[config.mk]
export PLATFORM = ihp-sg13g2
export DESIGN_NAME = uart_tx_arbiter
export DESIGN_NICKNAME = d
export VERILOG_FILES = /design/src/rtl/uart_tx_arbiter.sv
export SDC_FILE = /design/constraint.sdc
export NUM_CORES = 1
export LEC_CHECK = 0
export ABC_AREA = 1
export BUFFER_PORTS_ARGS = -buffer_cell sg13g2_buf_2
export CORE_MARGIN = 20
export CORE_UTILIZATION = 30
export CTS_BUF_LIST = sg13g2_buf_2
export DETAILED_ROUTE_END_ITERATION = 6
export PLACE_DENSITY = 0.62
export SLEW_MARGIN = 20
export SYNTH_ARGS = -nofsm -noshare
export SYNTH_HDL_FRONTEND = slang
export SYNTH_SLANG_ARGS = --single-unit
export TNS_END_PERCENT = 5
[constraint.sdc]
create_clock -name clock -period 1.5 [get_ports clock]
set_clock_uncertainty 0.2 [all_clocks]
set_input_delay 0.075 -clock clock [delete_from_list [all_inputs] [get_ports clock]]
set_output_delay 0.075 -clock clock [all_outputs]
set_load 0.02 [all_outputs]
[src/rtl/uart_tx_arbiter.sv]
// uart_tx_arbiter: round-robin sharing of one UART transmitter among NREQ
// byte requesters. A grant lasts for one packet or BURST_MAX bytes, each byte
// is launched, acked via tx_busy, and waited out; a watchdog on the ack flags
// a dead transmitter (sticky ack_err) and releases the grant.
module uart_tx_arbiter #(
  parameter int NREQ        = 4,
  parameter int BYTESIZES   = 8,
  parameter int BURST_MAX   = 4,
  parameter int ACK_TIMEOUT = 64
) (
  input  logic                        clock,
  input  logic                        reset,
  input  logic [NREQ-1:0]             req_valid,
  input  logic [NREQ*BYTESIZES-1:0]   req_data,
  input  logic [NREQ-1:0]             req_last,
  output logic [NREQ-1:0]             req_ready,
  output logic                        tx_start,
  output logic [BYTESIZES-1:0]        tx_data,
  input  logic                        tx_busy,
  output logic                        grant_valid,
  output logic [$clog2(NREQ)-1:0]     grant_id,
  output logic                        ack_err
);

  localparam int IW = $clog2(NREQ);
  localparam int CW = $clog2(BURST_MAX + 1);
  localparam int TW = $clog2(ACK_TIMEOUT + 1);

  typedef enum logic [1:0] {
    S_IDLE,
    S_WAIT_ACK,
    S_WAIT_DONE
  } state_t;

  state_t                r_state, w_state;
  logic [IW-1:0]         r_rr_ptr, w_rr_ptr;
  logic [CW-1:0]         r_byte_cnt, w_byte_cnt;
  logic                  r_last_q, w_last_q;
  logic [TW-1:0]         r_timer, w_timer;
  logic                  r_tx_start, w_tx_start;
  logic [BYTESIZES-1:0]  r_tx_data, w_tx_data;
  logic [NREQ-1:0]       r_req_ready, w_req_ready;
  logic                  r_grant_valid, w_grant_valid;
  logic [IW-1:0]         r_grant_id, w_grant_id;
  logic                  r_ack_err, w_ack_err;

  logic                  w_found;
  logic [IW-1:0]         w_pick;
  logic [IW-1:0]         w_ptr_after;

  // Round-robin search: first pending requester starting at rr_ptr, wrapping.
  always_comb begin
    logic [IW-1:0] cand;
    w_found = 1'b0;
    w_pick  = '0;
    cand    = '0;
    for (int unsigned k = 0; k < NREQ; k++) begin
      cand = IW'((r_rr_ptr + k) % NREQ);
      if (!w_found && req_valid[cand]) begin
        w_found = 1'b1;
        w_pick  = cand;
      end
    end
  end

  // Pointer value after releasing the current owner.
  always_comb begin
    w_ptr_after = (r_grant_id == IW'(NREQ - 1)) ? '0 : r_grant_id + 1'b1;
  end

  // Next-state and registered-output logic.
  // The ack timer is cleared on the launch edge, so reaching ACK_TIMEOUT-1
  // without busy means ACK_TIMEOUT edges have passed since launch. A timeout
  // release advances rr_ptr like a normal release so a dead requester slot
  // does not monopolise retries.
  always_comb begin
    w_state       = r_state;
    w_rr_ptr      = r_rr_ptr;
    w_byte_cnt    = r_byte_cnt;
    w_last_q      = r_last_q;
    w_timer       = r_timer;
    w_tx_start    = 1'b0;
    w_tx_data     = r_tx_data;
    w_req_ready   = '0;
    w_grant_valid = r_grant_valid;
    w_grant_id    = r_grant_id;
    w_ack_err     = r_ack_err;
    case (r_state)
      S_IDLE: begin
        if (!tx_busy && w_found) begin
          w_state       = S_WAIT_ACK;
          w_grant_id    = w_pick;
          w_grant_valid = 1'b1;
          w_tx_data     = req_data[w_pick*BYTESIZES +: BYTESIZES];
          w_tx_start    = 1'b1;
          w_req_ready   = NREQ'(1) << w_pick;
          w_byte_cnt    = CW'(1);
          w_last_q      = req_last[w_pick];
          w_timer       = '0;
        end
      end
      S_WAIT_ACK: begin
        if (tx_busy) begin
          w_state = S_WAIT_DONE;
          w_timer = '0;
        end else if (r_timer == TW'(ACK_TIMEOUT - 1)) begin
          w_ack_err     = 1'b1;
          w_grant_valid = 1'b0;
          w_byte_cnt    = '0;
          w_rr_ptr      = w_ptr_after;
          w_timer       = '0;
          w_state       = S_IDLE;
        end else begin
          w_timer = r_timer + 1'b1;
        end
      end
      S_WAIT_DONE: begin
        if (!tx_busy) begin
          if (!r_last_q && (r_byte_cnt < CW'(BURST_MAX)) && req_valid[r_grant_id]) begin
            w_state     = S_WAIT_ACK;
            w_tx_data   = req_data[r_grant_id*BYTESIZES +: BYTESIZES];
            w_tx_start  = 1'b1;
            w_req_ready = NREQ'(1) << r_grant_id;
            w_byte_cnt  = r_byte_cnt + 1'b1;
            w_last_q    = req_last[r_grant_id];
            w_timer     = '0;
          end else begin
            w_state       = S_IDLE;
            w_grant_valid = 1'b0;
            w_rr_ptr      = w_ptr_after;
            w_byte_cnt    = '0;
          end
        end
      end
      default: w_state = S_IDLE;
    endcase
  end

  // State and output registers with synchronous reset.
  always_ff @(posedge clock) begin
    if (reset) begin
      r_state       <= S_IDLE;
      r_rr_ptr      <= '0;
      r_byte_cnt    <= '0;
      r_last_q      <= 1'b0;
      r_timer       <= '0;
      r_tx_start    <= 1'b0;
      r_tx_data     <= '0;
      r_req_ready   <= '0;
      r_grant_valid <= 1'b0;
      r_grant_id    <= '0;
      r_ack_err     <= 1'b0;
    end else begin
      r_state       <= w_state;
      r_rr_ptr      <= w_rr_ptr;
      r_byte_cnt    <= w_byte_cnt;
      r_last_q      <= w_last_q;
      r_timer       <= w_timer;
      r_tx_start    <= w_tx_start;
      r_tx_data     <= w_tx_data;
      r_req_ready   <= w_req_ready;
      r_grant_valid <= w_grant_valid;
      r_grant_id    <= w_grant_id;
      r_ack_err     <= w_ack_err;
    end
  end

  assign tx_start    = r_tx_start;
  assign tx_data     = r_tx_data;
  assign req_ready   = r_req_ready;
  assign grant_valid = r_grant_valid;
  assign grant_id    = r_grant_id;
  assign ack_err     = r_ack_err;

endmodule

[ihp-sg13g2_excerpts/config.mk]
# Excerpt of ihp-sg13g2/config.mk
# The design's config.mk overrides what is set with ?=.
export DONT_USE_CELLS += \
sg13g2_lgcp_1 \
sg13g2_sighold \
sg13g2_slgcp_1 \
sg13g2_dfrbp_2
export IO_PLACER_V ?= Metal2
export IO_PLACER_H ?= Metal3
export MIN_ROUTING_LAYER    ?= Metal2
export MAX_ROUTING_LAYER    ?= Metal5
[ihp-sg13g2_excerpts/tech.lef]
# Excerpt of ihp-sg13g2/lef/sg13g2_tech.lef
LAYER Metal1
  TYPE ROUTING ;
  DIRECTION HORIZONTAL ;
  PITCH 0.42 ;
  WIDTH 0.16 ;
END Metal1
LAYER Metal2
  TYPE ROUTING ;
  DIRECTION VERTICAL ;
  PITCH 0.48 ;
  WIDTH 0.20 ;
END Metal2
LAYER Metal3
  TYPE ROUTING ;
  DIRECTION HORIZONTAL ;
  PITCH 0.42 ;
  WIDTH 0.20 ;
END Metal3
LAYER Metal4
  TYPE ROUTING ;
  DIRECTION VERTICAL ;
  PITCH 0.48 ;
  WIDTH 0.20 ;
END Metal4
LAYER Metal5
  TYPE ROUTING ;
  DIRECTION HORIZONTAL ;
  PITCH 0.42 ;
  WIDTH 0.20 ;
END Metal5
# Excerpt of ihp-sg13g2/lef/sg13g2_stdcell.lef
SITE CoreSite
  CLASS CORE ;
  SIZE 0.48 BY 3.78 ;
END CoreSite
[ihp-sg13g2_excerpts/setRC.tcl]
# Excerpt of ihp-sg13g2/setRC.tcl
# Resistance in kohm and capacitance in pF, per um of wire. Final timing uses extracted values instead.
set_layer_rc -layer Metal2 -resistance 2.53519E-03 -capacitance 1.69121E-04
set_layer_rc -layer Metal3 -resistance 1.54329E-03 -capacitance 1.82832E-04
set_layer_rc -layer Metal4 -resistance 6.31424E-04 -capacitance 1.66454E-04
set_layer_rc -layer Metal5 -resistance 6.84051E-04 -capacitance 8.57431E-05
set_wire_rc -signal -resistance 2.07259E-03 -capacitance 1.73072E-04
set_wire_rc -clock -resistance 2.48603E-03 -capacitance 1.44812E-04
[ihp-sg13g2_excerpts/cells.lib]
/* Parts of the Liberty data used for synthesis and timing (excerpt, values as in the source).
   Cells: for some kinds of gate, the type with the most instances after synthesis (run 1). Some
   cells of the worst setup path after synthesis (run 1) are included. Some of that path's arcs have
   their delay table, with only the index points near the path's slews and loads. The other tables
   are samples, cut to their first index points. Other cells, attributes and tables are omitted. */
/* ihp-sg13g2/lib/sg13g2_stdcell_typ_1p20V_25C.lib */
library (sg13g2_stdcell_typ_1p20V_25C) {
  delay_model : table_lookup;
  capacitive_load_unit (1,pf);
  leakage_power_unit : "1pW";
  time_unit : "1ns";
  voltage_unit : "1V";
  nom_temperature : 25;
  nom_voltage : 1.2;
  operating_conditions (sg13g2_stdcell_typ_1p20V_25C) {
    process : 1;
    temperature : 25;
    voltage : 1.2;
  }
  lu_table_template (TIMING_DELAY_7x7ds1) {
    variable_1 : input_net_transition;
    variable_2 : total_output_net_capacitance;
  }
  power_lut_template (passive_POWER_7x1ds1) {
    variable_1 : input_transition_time;
  }
  cell (sg13g2_a21oi_1) {
    area : 9.072;
    cell_leakage_power : 114.477;
    pin (Y) {
      direction : "output";
      function : "!((A1*A2)+B1)";
    }
    pin (A1) {
      direction : "input";
      capacitance : 0.00301392;
    }
    pin (A2) {
      direction : "input";
      capacitance : 0.00304949;
    }
    pin (B1) {
      direction : "input";
      capacitance : 0.00287829;
    }
  }
  cell (sg13g2_a21oi_2) {
    area : 14.5152;
    pin (Y) {
      direction : "output";
      function : "!((A1*A2)+B1)";
      timing () {
        related_pin : "A1";
        timing_sense : negative_unate;
        timing_type : combinational;
        cell_rise (TIMING_DELAY_7x7ds1) {
          index_1 ("0.0186, 0.0966");
          index_2 ("0.001, 0.0468");
          values ( \
            "0.0426892, 0.17852", \
            "0.0672979, 0.210893" \
          );
        }
      }
    }
    pin (A1) {
      direction : "input";
      capacitance : 0.00581304;
    }
    pin (A2) {
      direction : "input";
      capacitance : 0.00608028;
    }
    pin (B1) {
      direction : "input";
      capacitance : 0.00564011;
    }
  }
  cell (sg13g2_and2_1) {
    area : 9.072;
    pin (X) {
      direction : "output";
      function : "(A*B)";
      timing () {
        related_pin : "A";
        timing_sense : positive_unate;
        timing_type : combinational;
        cell_fall (TIMING_DELAY_7x7ds1) {
          index_1 ("0.0186, 0.0966");
          index_2 ("0.001, 0.0234");
          values ( \
            "0.0563805, 0.112298", \
            "0.0899375, 0.147249" \
          );
        }
      }
    }
    pin (A) {
      direction : "input";
      capacitance : 0.00254256;
    }
    pin (B) {
      direction : "input";
      capacitance : 0.00253612;
    }
  }
  cell (sg13g2_dfrbpq_1) {
    area : 48.9888;
    cell_leakage_power : 510.516;
    pin (Q) {
      direction : "output";
      function : "IQ";
    }
    pin (CLK) {
      direction : "input";
      capacitance : 0.00276968;
      internal_power () {
        rise_power (passive_POWER_7x1ds1) {
          index_1 ("0.0186, 0.0966");
          values ( \
            "0.0110468, 0.0106605" \
          );
        }
      }
    }
    pin (D) {
      direction : "input";
      capacitance : 0.00141962;
    }
    pin (RESET_B) {
      direction : "input";
      capacitance : 0.00508666;
    }
    ff (IQ,IQN) {
      clear : "RESET_B'";
      clocked_on : "CLK";
      next_state : "D";
    }
  }
  cell (sg13g2_inv_1) {
    area : 5.4432;
    pin (Y) {
      direction : "output";
      function : "!(A)";
      timing () {
        related_pin : "A";
        timing_sense : negative_unate;
        timing_type : combinational;
        cell_fall (TIMING_DELAY_7x7ds1) {
          index_1 ("0.0966, 0.174");
          index_2 ("0.001, 0.0234");
          values ( \
            "0.0396842, 0.11785", \
            "0.0504068, 0.151895" \
          );
        }
      }
    }
    pin (A) {
      direction : "input";
      capacitance : 0.00286745;
    }
  }
  cell (sg13g2_nand2_1) {
    area : 7.2576;
    cell_leakage_power : 81.2456;
    pin (Y) {
      direction : "output";
      function : "!(A*B)";
    }
    pin (A) {
      direction : "input";
      capacitance : 0.00288593;
    }
    pin (B) {
      direction : "input";
      capacitance : 0.00297812;
    }
  }
  cell (sg13g2_nand2_2) {
    area : 10.8864;
    pin (Y) {
      direction : "output";
      function : "!(A*B)";
      timing () {
        related_pin : "A";
        timing_sense : negative_unate;
        timing_type : combinational;
        cell_fall (TIMING_DELAY_7x7ds1) {
          index_1 ("0.0186, 0.0966");
          index_2 ("0.001, 0.0468");
          values ( \
            "0.027759, 0.128487", \
            "0.0486642, 0.169885" \
          );
        }
      }
    }
    pin (A) {
      direction : "input";
      capacitance : 0.00559162;
    }
    pin (B) {
      direction : "input";
      capacitance : 0.00571313;
    }
  }
  cell (sg13g2_nor2_1) {
    area : 7.2576;
    cell_leakage_power : 82.9235;
    pin (Y) {
      direction : "output";
      function : "!(A+B)";
      timing () {
        related_pin : "B";
        timing_sense : negative_unate;
        timing_type : combinational;
        cell_rise (TIMING_DELAY_7x7ds1) {
          index_1 ("0.0186, 0.0966");
          index_2 ("0.001, 0.0234, 0.039");
          values ( \
            "0.0354437, 0.167884, 0.257977", \
            "0.0583183, 0.203188, 0.293381" \
          );
        }
      }
    }
    pin (A) {
      direction : "input";
      capacitance : 0.00304068;
    }
    pin (B) {
      direction : "input";
      capacitance : 0.00291906;
    }
  }
}
# Word level (Yosys, flattened, before mapping)
# Cells that the tools add are included.
# word_totals
memories,0
mem_bits_rw,0
rom_bits,0
inputBits,43
elab_cells,131
latch_bits,0
reg_bits,32
# classes
div_mod_pow,0
addsub,6
eq_ne,11
n_mul,0
reduce_logical,23
n_lt_le_gt_ge,7
shift,4
mux,68
bitwise_logic,1
# op_table
op,n
$shiftx 32x6->8,2
$mux 7,5
$mux 2,13
$mux 8,3
$mux 1,23
$pmux 7 s3,1
$lt 2x3->1 const B,6
$pmux 8 s2,1
$mux 3,5
$bmux 1 s2,7
$mux 4,3
$ne 2x2->1 const B,6
$reduce_and 5->1,2
$pmux 3 s3,1
$pmux 4 s2,1
$reduce_and 4->1,2
$shl 1x2->4 const A,2
$add 7x1->7 const B,1
$eq 7x6->1 const B,1
$logic_and 1x1->1,6
$pmux 2 s3,1
$reduce_and 3->1,2
$reduce_and 6->1,1
$logic_not 1->1,5
other kinds (15),20

# Logic depth before layout (Yosys ltp)
# Gate-level depths: netlist (run 1).
# depth
word_depth,16
ltp_mapped,17
ltp_nobuf,16

# Worst setup path after synthesis (run 1)
# No wires, ideal clock.
# synth_timing
kind,reg2reg
start,reg r_grant_id[0] (netlist: grant_id[0])
end,reg r_last_q
period_less_slack_ns,1.579
path_stages_with_launch,15
setup_ns,0.124
arrival_time_ns,1.255
n_path_buf,2
setup_slack_ns,-0.079
cell_sequence,dfrbpq_1 inv_1 nor2_1 a22oi_1 and2_1 nor3_2 and2_1 buf_1 nand2_2 nand2_2 inv_2 buf_8 nor2_2 nand2_2 a21oi_2
# synth_via
elab_chain_len,5
word_cells_on_any_way,10
# synth_lines
element,line,source
start: declaration,44,"logic [IW-1:0] r_grant_id, w_grant_id;"
start signal: assignment,163,r_grant_id <= w_grant_id;
"$bmux 1 s2, on equally long branches","125, 119",
"$mux 1, on equally long branches","125, 119",
$mux 1 or $logic_and 1x1->1 (tied branches),119,if (!r_last_q && (r_byte_cnt < CW'(BURST_MAX)) && req_valid[r_grant_id]) begin
$mux 1 or $ne 2x2->1 (tied branches),n/a,
$pmux 1 s2 or $reduce_and 4->1 (tied branches),n/a,
end signal: assignment,157,r_last_q <= w_last_q;
end: declaration,38,"logic r_last_q, w_last_q;"
# Parallel ways exist; a longest one is shown, timed or not. The select of a mux whose other input is x is not followed.
# A chain may end at the register's enable or synchronous reset.

# Worst setup path after layout (run 1)
# layout_timing
start,reg r_rr_ptr[0]
end,reg r_tx_data[0] (netlist: tx_data[0])
# layout_via
elab_chain_len,15
word_cells_on_any_way,31
# layout_lines
element,line,source
start: declaration,36,"logic [IW-1:0] r_rr_ptr, w_rr_ptr;"
start signal: assignment,155,r_rr_ptr <= w_rr_ptr;
branches (longest 15 deep; another with $add 2x1->2),n/a,
end signal: assignment,160,r_tx_data <= w_tx_data;
end: declaration,41,"logic [BYTESIZES-1:0] r_tx_data, w_tx_data;"
# Several ways; the timed one is not identified. The select of a mux whose other input is x is not followed.

# The excerpt's cells in the synthesized netlist (run 1)
# synth_cell_usage
lib_cell,n,area_um2
nand2_1,75,544.3
a21oi_1,41,372.0
nor2_1,33,239.5
dfrbpq_1,32,1567.6
inv_1,30,163.3
nand2_2,19,206.8
a21oi_2,2,29.0
and2_1,2,18.1
other types (21),110,1187.9
all cells,344,4328.6

# Worst setup path after synthesis (run 1), arc by arc
# No wires, ideal clock.
# synth_launch
kind,reg2reg
launch_clk_at_ns,0.0000
# synth_arcs
lib_cell,pins,edges,input_transition_ns,load_cap_pF,arc_delay_ns
dfrbpq_1,CLK to Q,rise to rise,0.0000,0.0355,0.2460
inv_1,A to Y,rise to fall,0.1515,0.0061,0.0690
nor2_1,B to Y,fall to rise,0.0488,0.0054,0.0711
a22oi_1,A1 to Y,rise to fall,0.0720,0.0025,0.0732
and2_1,A to X,fall to fall,0.0507,0.0054,0.0813
nor3_2,C to Y,fall to rise,0.0290,0.0055,0.0700
and2_1,A to X,rise to rise,0.0727,0.0023,0.0926
buf_1,A to X,rise to rise,0.0264,0.0187,0.1049
nand2_2,A to Y,rise to fall,0.0851,0.0231,0.1025
nand2_2,A to Y,fall to rise,0.0878,0.0190,0.0714
inv_2,A to Y,rise to fall,0.0600,0.0113,0.0419
buf_8,A to X,fall to fall,0.0302,0.0312,0.0793
nor2_2,B to Y,fall to rise,0.0276,0.0060,0.0489
nand2_2,B to Y,rise to fall,0.0495,0.0059,0.0541
a21oi_2,A1 to Y,fall to rise,0.0344,0.0014,0.0489
# synth_path_end
arrival_time_ns,1.2550
required_time_ns,1.1756
setup_slack_ns,-0.0795

==> results_dict.tcl, run 1 <==
set metrics [dict create \
    clockBufferDepth 2 \
    viasPerCell 5.28 \
    antenna_found_initial 0 \
    max_slew.worst_pin.slew_ps 230 \
    slew_headroom 0.908 \
    required_ps 1420 \
    drcViolationCount 0 \
    wl_metal4_um 483 \
    crit_path_frequent_cell "nand2_1" \
    vdd_ir_drop_max_mv 9.17 \
    die_y_um 160 \
    leakage_nw 506 \
    synth_most_common_cell "nand2_1" \
    period_minus_slack_ps 1720 \
    hold_viol_final 0 \
    postPlaceCellArea_um2 5540 \
    die_area_um2 25600 \
    hp-class "input port to flip-flop" \
    crit_arrival_ps 1650 \
    root_buffer "buf_2" \
    status "finished, violations left" \
    finalCritPeriodShare 1.15 \
    cellPowerDensity_nw_per_um2 349 \
    clk_pin_slew_ps 60 \
    cp_slowest_cell "dfrbpq_2" \
    gp_congestion 0.535 \
    taps 0 \
    grtUsageTotal 0.0627 \
    path_buf_inv 4 \
    violations "setup timing" \
    fin_nets 594 \
    synth_top_area_share 0.362 \
    crit_family "simple AND/OR/NAND/NOR gates" \
    synthTopCellsByCount "nand2_1 (75), a21oi_1 (41), nor2_1 (33)" \
    fmax_mhz 581 \
    hpwl_mm 9.32 \
    hold_start "req_data[3]" \
    yosys_warnings 1 \
    ys_top_cells_by_area "dfrbpq_1 (36%), nand2_1 (13%), a21oi_1 (8.6%)" \
    clock_latency_ps 250 \
    port-buffer-count 59 \
    holdPathEnd "tx_data[3]" \
    final_area_um2 6440 \
    layout_setup_ws_ps -222 \
    synth_comb_area_leader "simple AND/OR/NAND/NOR gates" \
    crit_chain "buf_8 > buf_1 > nand2_1 > o21ai_1 > nor2_2 > nand4_1 > nand3_1 > buf_4 > buf_2 > nand3_1 > nand2_1 > nor2_1 > nand2_1 > nand2_1 > a21oi_2" \
    synth_compound_area_frac 0.189 \
    vias 2934 \
    critPathMaxFanout 7 \
    num_rows 31 \
    cp-start-kind "flip-flop" \
    crit_path_end_kind "flip-flop" \
    synthXorXnorAreaFrac 0.00671 \
    antenna_cells 0 \
    avgSynthCellArea_um2 12.6 \
    core_area_um2 14000 \
    r2r_setup_slack_ps -220 \
    die_w_um 160 \
    synthFlopType "dfrbpq_1" \
    ios 60 \
    placed_cells_incl_taps 497 \
    first_global_vias 2946 \
    ys_ff_latch 32 \
    fanout_violations 0 \
    metal2_length_mm 6.31 \
    synthToLayoutAreaGrowth_pct 48.7 \
    grt.overflow.total 0 \
    route.metal3.wl_mm 5.25 \
    max-cap-violations 0 \
    stdcell_count 556 \
    drt_pass1_iterations 4 \
    synth_top_area_cell "dfrbpq_1" \
    ant_nets 0 \
    r2r_start "r_rr_ptr[0]" \
    report.final.slew_viol_count 0 \
    drive_above_1_share 0.291 \
    drt_first_iter_violations 232 \
    tritoncts "built" \
    cts.sinks 32 \
    grt_start_max_net_pins 9 \
    crit_type "flip-flop to flip-flop" \
    synth_simple_gate_area_frac 0.355 \
    rr_endpoint "tx_data[0]" \
    synthesis.area_um2 4330 \
    rsz0062_at_grt "true" \
    grt_pass1_wl_mm 18.4 \
    wire_per_inst_um 21.7 \
    reg2regPathDepth 15 \
    setup_violations 28 \
    yosysUniqueCellTypes 29 \
    finalWirelength_mm 12.0 \
    slowest_delay_ps 210 \
    synthMuxAreaShare 0 \
    netlist_instances 344 \
    ys_seq_area_frac 0.362 \
    initial_core_util 0.309 \
    numCtsBuffers 9 \
    htreeDepth 3 \
    hold_depth 7 \
]
[worst max path at each step]
| stage | depth (start not counted) | from | slack, ps | endpoint |
|---|---|---|---|---|
| 2_1_floorplan | 15 | r_rr_ptr[0] | 0.05 | r_last_q |
| 3_3_place_gp | 12 | r_rr_ptr[1] | -140 | tx_data[5] |
| 3_5_place_dp | 16 | r_rr_ptr[0] | -170 | tx_data[0] |
| 4_1_cts | 15 | r_rr_ptr[0] | -170 | r_last_q |
| 5_1_grt | 15 | r_rr_ptr[0] | -370 | tx_data[4] |
| 6_report | 15 | r_rr_ptr[0] | -220 | tx_data[0] |
[layout by cell type (no fill, tap or decap), types with 4 or more instances in the layout]
master         count
o21ai_1           15
a21oi_2            7
nand2_1           67
nor2b_1            8
nor3_1             9
dfrbpq_2           4
dlygate4sd3_1     31
buf_1             68
a21oi_1           36
nor2_1            27
a221oi_1           9
inv_1             28
a22oi_1           14
tiehi             32
nor2_2            14
nor2b_2            6
dfrbpq_1          28
buf_8              4
buf_2             87
nand2_2           27
nand3_1           13
[worst register-to-register path, stage by stage, from the launching register on]
cell      delay (ps)
dfrbpq_2         210
buf_8             90
buf_1             80
nand2_1           50
o21ai_1           60
nor2_2            90
nand4_1          160
nand3_1           80
buf_4            110
buf_2            110
nand3_1           80
nand2_1           40
nor2_1            40
nand2_1           40
nand2_1           70
a21oi_2           70
[cells by family after synthesis]
| logic type | after synthesis |
|---|---|
| AND/OR/NAND/NOR | 181 |
| AO/OA/AOI/OAI | 81 |
| buffers and inverters | 47 |
| flip-flops | 32 |
| XOR/XNOR | 2 |
| other | 1 |
[metal layers]
layer | up-vias | part of all wire | global-route usage
Metal5 | - | 0 | 0
Metal4 | 0 | 0.040 | 0
Metal3 | 80 | 0.44 | 0.0993
Metal2 | 1298 | 0.52 | 0.158
Metal1 | 1556 | - | -
[timing repair]
action                                  4_1_cts  5_1_grt
endpoints found under the setup margin       25       30
hold endpoints to repair                     19        0
resized for setup                            13       26
pin swaps                                     9       18
setup buffers                                 5        7
hold buffers                                 31        0
[flip-flops by register name (all words and copies together), names as in the netlist]
name and cells:
ack_err 1, r_timer 7, r_byte_cnt 3, tx_data 8, r_state 2, r_rr_ptr 2
r_last_q 1, tx_start 1, req_ready 4, grant_valid 1, grant_id 2
[cell type report]
class	count	area [µm²]
timing repair buffer	177	1780
tie	32	232
sequential	32	1570
fill	893	7570
multi-input combinational	264	2480
inverter	35	225
clock buffer	16	145
[power by group]
part / switching [mW] / internal, mW
clock network: 0.213 / 0.206
logic: 0.322 / 0.272
registers: 0.0224 / 1.21
total: 0.558 / 1.69
[through the flow]
stage	setup TNS [ps]	setup WS [ps]	utilization	hold WS [ps]	total power, mW
floorplan	0	0.0502	-	-10.5	1.53
global placement	-1790	-142	0.396	41.6	1.74
detailed placement	-2100	-171	0.396	38.8	1.75
CTS	-2010	-166	0.448	7.33	2.23
global route	-6750	-368	0.460	10.5	2.37
finish	-3530	-222	0.460	14.4	2.25
(Power assumes the default switching activity.)
==> run 2: changes to the inputs <==
==> constraint.sdc (replaced) <==
create_clock -name clock -period 1.5 [get_ports clock]
set_clock_uncertainty 0.2 [all_clocks]
set_input_delay 0.3 -clock clock [delete_from_list [all_inputs] [get_ports clock]]
set_output_delay 0.3 -clock clock [all_outputs]
set_load 0.02 [all_outputs]
==> run 2 against run 1 <==
  * The run still ends with setup timing unresolved
  * Worst hold slack better by 44 ps
  * Largest power group unchanged
  * Power is 2.8% lower
  * Via count is 4.0% lower
  * Highest routed layer unchanged
==> results_dict.tcl, run 2 (synthesis gave the netlist of run 1 again) <==
set metrics [dict create \
    hold_viol_final 0 \
    antenna_cells 0 \
    fmax_mhz 587 \
    grtUsageTotal 0.0617 \
    cts.sinks 32 \
    hp-class "input port to flip-flop" \
    gp_congestion 0.551 \
    mostFrequentLayoutCell "buf_2" \
    fin_nets 568 \
    violations "setup timing" \
    synthToLayoutAreaGrowth_pct 38.5 \
    cp-start-kind "flip-flop" \
    layout_setup_ws_ps -202 \
    die_y_um 160 \
    drt_first_iter_violations 166 \
    slew_headroom 0.916 \
    die_w_um 160 \
    drcViolationCount 0 \
    die_area_um2 25600 \
    crit_path_end_kind "flip-flop" \
    leakage_nw 521 \
    root_buffer "buf_2" \
    viasPerCell 5.33 \
    switching_share 0.253 \
    htreeDepth 3 \
    crit_chain "buf_8 > inv_8 > nand2_2 > nand2_2 > nand2_2 > nand2_2 > o21ai_1 > nand2_2 > buf_2 > nor3_1 > nor2_1 > nand3_1 > nand2_1 > a21oi_2" \
    crit_arrival_ps 1620 \
    max_slew.worst_pin.slew_ps 210 \
    first_global_vias 2839 \
    hold_start "tx_busy" \
    required_ps 1420 \
    crit_start "r_rr_ptr[0]" \
    finalCritPeriodShare 1.13 \
    taps 0 \
    ant_nets 0 \
    seq_power_share 0.566 \
    tritoncts "built" \
    r2r_start "r_rr_ptr[0]" \
    drive_above_1_share 0.323 \
    vdd_ir_drop_max_mv 5.29 \
    max-cap-violations 0 \
    core_area_um2 14000 \
    final_area_um2 6000 \
    crit_type "flip-flop to flip-flop" \
    hpwl_mm 9.34 \
    grt.overflow.total 0 \
    critPathMaxFanout 8 \
    total_power_mw 2.19 \
    clock_latency_ps 250 \
    setup_violations 24 \
    period_minus_slack_ps 1700 \
    port-buffer-count 59 \
    grt_start_max_net_pins 9 \
    cellPowerDensity_nw_per_um2 364 \
    numCtsBuffers 9 \
    p_switching_mw 0.553 \
    final_cell_mix "buf_2 (87), buf_1 (73), nand2_1 (62), nand2_2 (32), tiehi (32)" \
    grt_pass1_wl_mm 17.9 \
    status "finished, violations left" \
    ios 60 \
    wire_per_inst_um 21.9 \
    initial_core_util 0.309 \
    postPlaceCellArea_um2 5520 \
    report.final.slew_viol_count 0 \
    rsz0062_at_grt "true" \
    intPower_mw 1.63 \
    slowest_delay_ps 210 \
    antenna_found_initial 0 \
    drt_pass1_iterations 4 \
    finalWirelength_mm 11.6 \
    clk_pin_slew_ps 60 \
    p_comb_frac 0.249 \
    largest_reg_flops 8 \
    clockBufferDepth 2 \
    crit_path_frequent_cell "nand2_2" \
    cp_slowest_cell "dfrbpq_2" \
    fanout_violations 0 \
    num_rows 31 \
    vias 2817 \
    clock_power_share 0.185 \
]
-- run 2: layout make-up --
type | instances | area (µm²)
Fill cell | 934 | 8010
Clock buffer | 15 | 136
Multi-Input combinational cell | 264 | 2530
Timing Repair Buffer | 151 | 1300
Inverter | 35 | 229
Tie cell | 32 | 232
Sequential cell | 32 | 1570
-- run 2: through the flow --
stage | worst slack, ps | std cells | util | setup TNS [ps] | hold slack [ps]
floorplan | -34.2 | 375 | - | -34.2 | 68.0
global placement | -216 | 495 | 0.394 | -3410 | 83.2
detailed placement | -258 | 495 | 0.394 | -4210 | 85.2
CTS | -152 | 523 | 0.416 | -1620 | 10.2
global route | -295 | 529 | 0.428 | -4950 | 34.9
finish | -202 | 529 | 0.428 | -2370 | 58.0
-- run 2: final timing paths --
| kind | to | slack [ps] | depth (start not counted) |
|---|---|---|---|
| hold reg to reg | r_timer[5] | 100 | 2 |
| setup reg to reg | tx_data[4] | -200 | 14 |
| setup / recovery | tx_data[4] | -200 | 14 |
| hold / removal | r_state[1] | 60 | 3 |
-- run 2: critical path, delay by kind of cell, from the launching register on --
kind                   cells  cell delay [ps]
buffers and inverters      3              250
AO/OA/AOI/OAI              2              230
flip-flops                 1              210
AND/OR/NAND/NOR            9              690
-- run 2: metal layers --
metal,GRT usage,routed length (µm)
Metal4,0.00124,420
Metal5,0,0
Metal3,0.0984,5220
Metal2,0.154,5930
-- run 2: power groups by stage --
stage / clock [mW] / sequential, mW / combinational [mW]
3_5_place_dp: 0 / 1.26 / 0.484
2_1_floorplan: 0 / 1.27 / 0.260
5_1_grt: 0.457 / 1.24 / 0.601
6_report: 0.404 / 1.24 / 0.543
4_1_cts: 0.418 / 1.24 / 0.510
3_3_place_gp: 0 / 1.26 / 0.478
-- run 2: repair_timing --
action,in CTS,in global routing
hold buffers,0,1
endpoints found under the setup margin,28,30
pin swaps,13,16
setup buffers,13,5
resized for setup,23,29
hold endpoints to repair,0,3
==> run 3: changes to the inputs <==
Settings changed: BUFFER_PORTS_ARGS -buffer_cell sg13g2_buf_2 to -buffer_cell sg13g2_buf_1, SETUP_SLACK_MARGIN set to 0.05, SLEW_MARGIN 20 to 40.
==> run 3 against run 2 <==
  * The flow still finishes with violations (setup timing)
  * Non-clock buffer count is 12 lower
  * Wire length is 0.54% higher
  * First-iteration DRC count is 19% lower
  * Register-to-register slack hardly changed
  * Fmax is 0.39% higher
  * Clock-buffer cell count stayed put
  * Design area is 2.9% lower
  * Largest power group unchanged
==> results_dict.tcl, run 3 (synthesis gave the netlist of run 1 again) <==
set metrics [dict create \
    drcViolationCount 0 \
    ant_nets 0 \
    die_area_um2 25600 \
    holdPathEnd "r_timer[4]" \
    multi_input_area_um2 2510 \
    fin_nets 556 \
    utilization 0.416 \
    die_w_um 160 \
    clockBufferDepth 2 \
    first_global_vias 2792 \
    rr_endpoint "tx_data[7]" \
    crit_arrival_ps 1620 \
    grt.overflow.total 0 \
    status "finished, violations left" \
    leakage_nw 527 \
    preCtsSetupSlack_ps -279 \
    antenna_found_initial 0 \
    grt_start_max_net_pins 9 \
    die_y_um 160 \
    metal2_length_mm 5.99 \
    num_rows 31 \
    crit_type "flip-flop to flip-flop" \
    drt_first_iter_violations 134 \
    critPathMaxFanout 8 \
    tritoncts "built" \
    required_ps 1420 \
    max_slew.worst_pin.slew_ps 205 \
    numCtsBuffers 9 \
    period_minus_slack_ps 1700 \
    synthToLayoutAreaGrowth_pct 34.5 \
    r2r_setup_slack_ps -200 \
    cellPowerDensity_nw_per_um2 374 \
    layout_setup_ws_ps -196 \
    viasPerCell 5.43 \
    hold_viol_final 0 \
    initial_core_util 0.309 \
    drive_above_1_share 0.203 \
    fmax_mhz 590 \
    cp-start-kind "flip-flop" \
    finalWirelength_mm 11.6 \
    ios 60 \
    vdd_ir_drop_max_mv 5.61 \
    clock_latency_ps 240 \
    register_area_um2 1570 \
    mostFrequentLayoutCell "buf_1" \
    hold_start "r_timer[4]" \
    max-cap-violations 0 \
    wl_metal4_um 457 \
    root_buffer "buf_2" \
    cts.sinks 32 \
    antenna_cells 0 \
    hold_depth 2 \
    num-fill-cells 937 \
    fanout_violations 0 \
    core_area_um2 14000 \
    wire_per_inst_um 22.5 \
    slew_headroom 0.918 \
    reg2regPathDepth 16 \
    grtUsageTotal 0.0617 \
    vias 2805 \
    finalCritPeriodShare 1.13 \
    clk_pin_slew_ps 60 \
    report.final.slew_viol_count 0 \
    total_power_mw 2.18 \
    htreeDepth 3 \
    drt_pass1_iterations 4 \
    taps 0 \
    r2r_start "r_rr_ptr[0]" \
    grt_pass1_wl_mm 18.1 \
    port-buffer-count 59 \
    route.metal3.wl_mm 5.16 \
    hpwl_mm 9.41 \
    setup_violations 26 \
    final_cell_mix "buf_1 (123), nand2_1 (68), tiehi (32), a21oi_1 (30), dfrbpq_1 (28)" \
    largest_reg_flops 8 \
    violations "setup timing" \
    gp_congestion 0.554 \
    hp-class "flip-flop to flip-flop" \
    crit_path_end_kind "flip-flop" \
    rsz0062_at_grt "true" \
]
-- run 3: cell count changes in the layout (fill, tap and decap cells not counted), sizes merged --
cell,delta
dlygate4sd3,-1
buf,-11
-- run 3: timing repair --
item / in CTS / in global routing
pin swaps: 3 / 17
setup endpoints to repair: 29 / 31
resized for setup: 12 / 30
hold buffers: 0 / 0
setup buffers: 0 / 8
-- run 3: how the worst max path moves through the flow --
stage                             from          to  slack, ps  cells after the start
after global routing       r_rr_ptr[0]  tx_data[3]       -310                     15
after global placement    req_valid[3]  tx_data[7]       -220                     16
after CTS                  r_rr_ptr[0]  tx_data[5]       -170                     16
final                      r_rr_ptr[0]  tx_data[7]       -200                     16
after floorplan           req_valid[2]    r_last_q        -30                     13
after detailed placement  req_valid[3]  tx_data[5]       -280                     16
-- run 3: worst max-delay path, cell delays in order, from the launching register on --
cell      delay [ps]
dfrbpq_2         220
buf_8            100
inv_8             30
nand2_2           30
nand2_2           80
nand2_2           60
nand2_2           70
o21ai_1          140
nand2_2          150
nor2_2           130
buf_8            110
inv_2             40
nor2_2            40
nor2_1            40
nand2_1           40
nand2_2           50
a21oi_2           60
-- run 3: area by class of cell --
type | count | area share
Sequential cell | 32 | 0.270
Tie cell | 32 | 0.0399
Inverter | 35 | 0.0393
Timing Repair Buffer | 139 | 0.197
Multi-Input combinational cell | 264 | 0.430
Clock buffer | 15 | 0.0234
-- run 3: stage by stage --
stage	area [µm²]	hold WS (ps)	instances	TNS, ps
after floorplan	4560	68.0	375	-34.2
after global placement	5450	82.4	494	-4200
after detailed placement	5450	85.1	494	-5940
after CTS	5620	97.6	509	-2140
after global routing	5820	114	517	-6310
final	5820	93.5	517	-3020
-- run 3: power breakdown --
part,internal [mW],total [mW],switching (mW)
clock,0.194,0.410,0.216
combinational,0.215,0.533,0.318
sequential,1.21,1.24,0.0230
total,1.62,2.18,0.557
-- run 3: layer usage --
| metal | share of wire | vias to the layer above | track usage |
|---|---|---|---|
| Metal5 | 0.0024 | - | 0 |
| Metal4 | 0.039 | 3 | 0.00194 |
| Metal3 | 0.44 | 82 | 0.0940 |
| Metal2 | 0.51 | 1239 | 0.159 |
| Metal1 | - | 1481 | - |
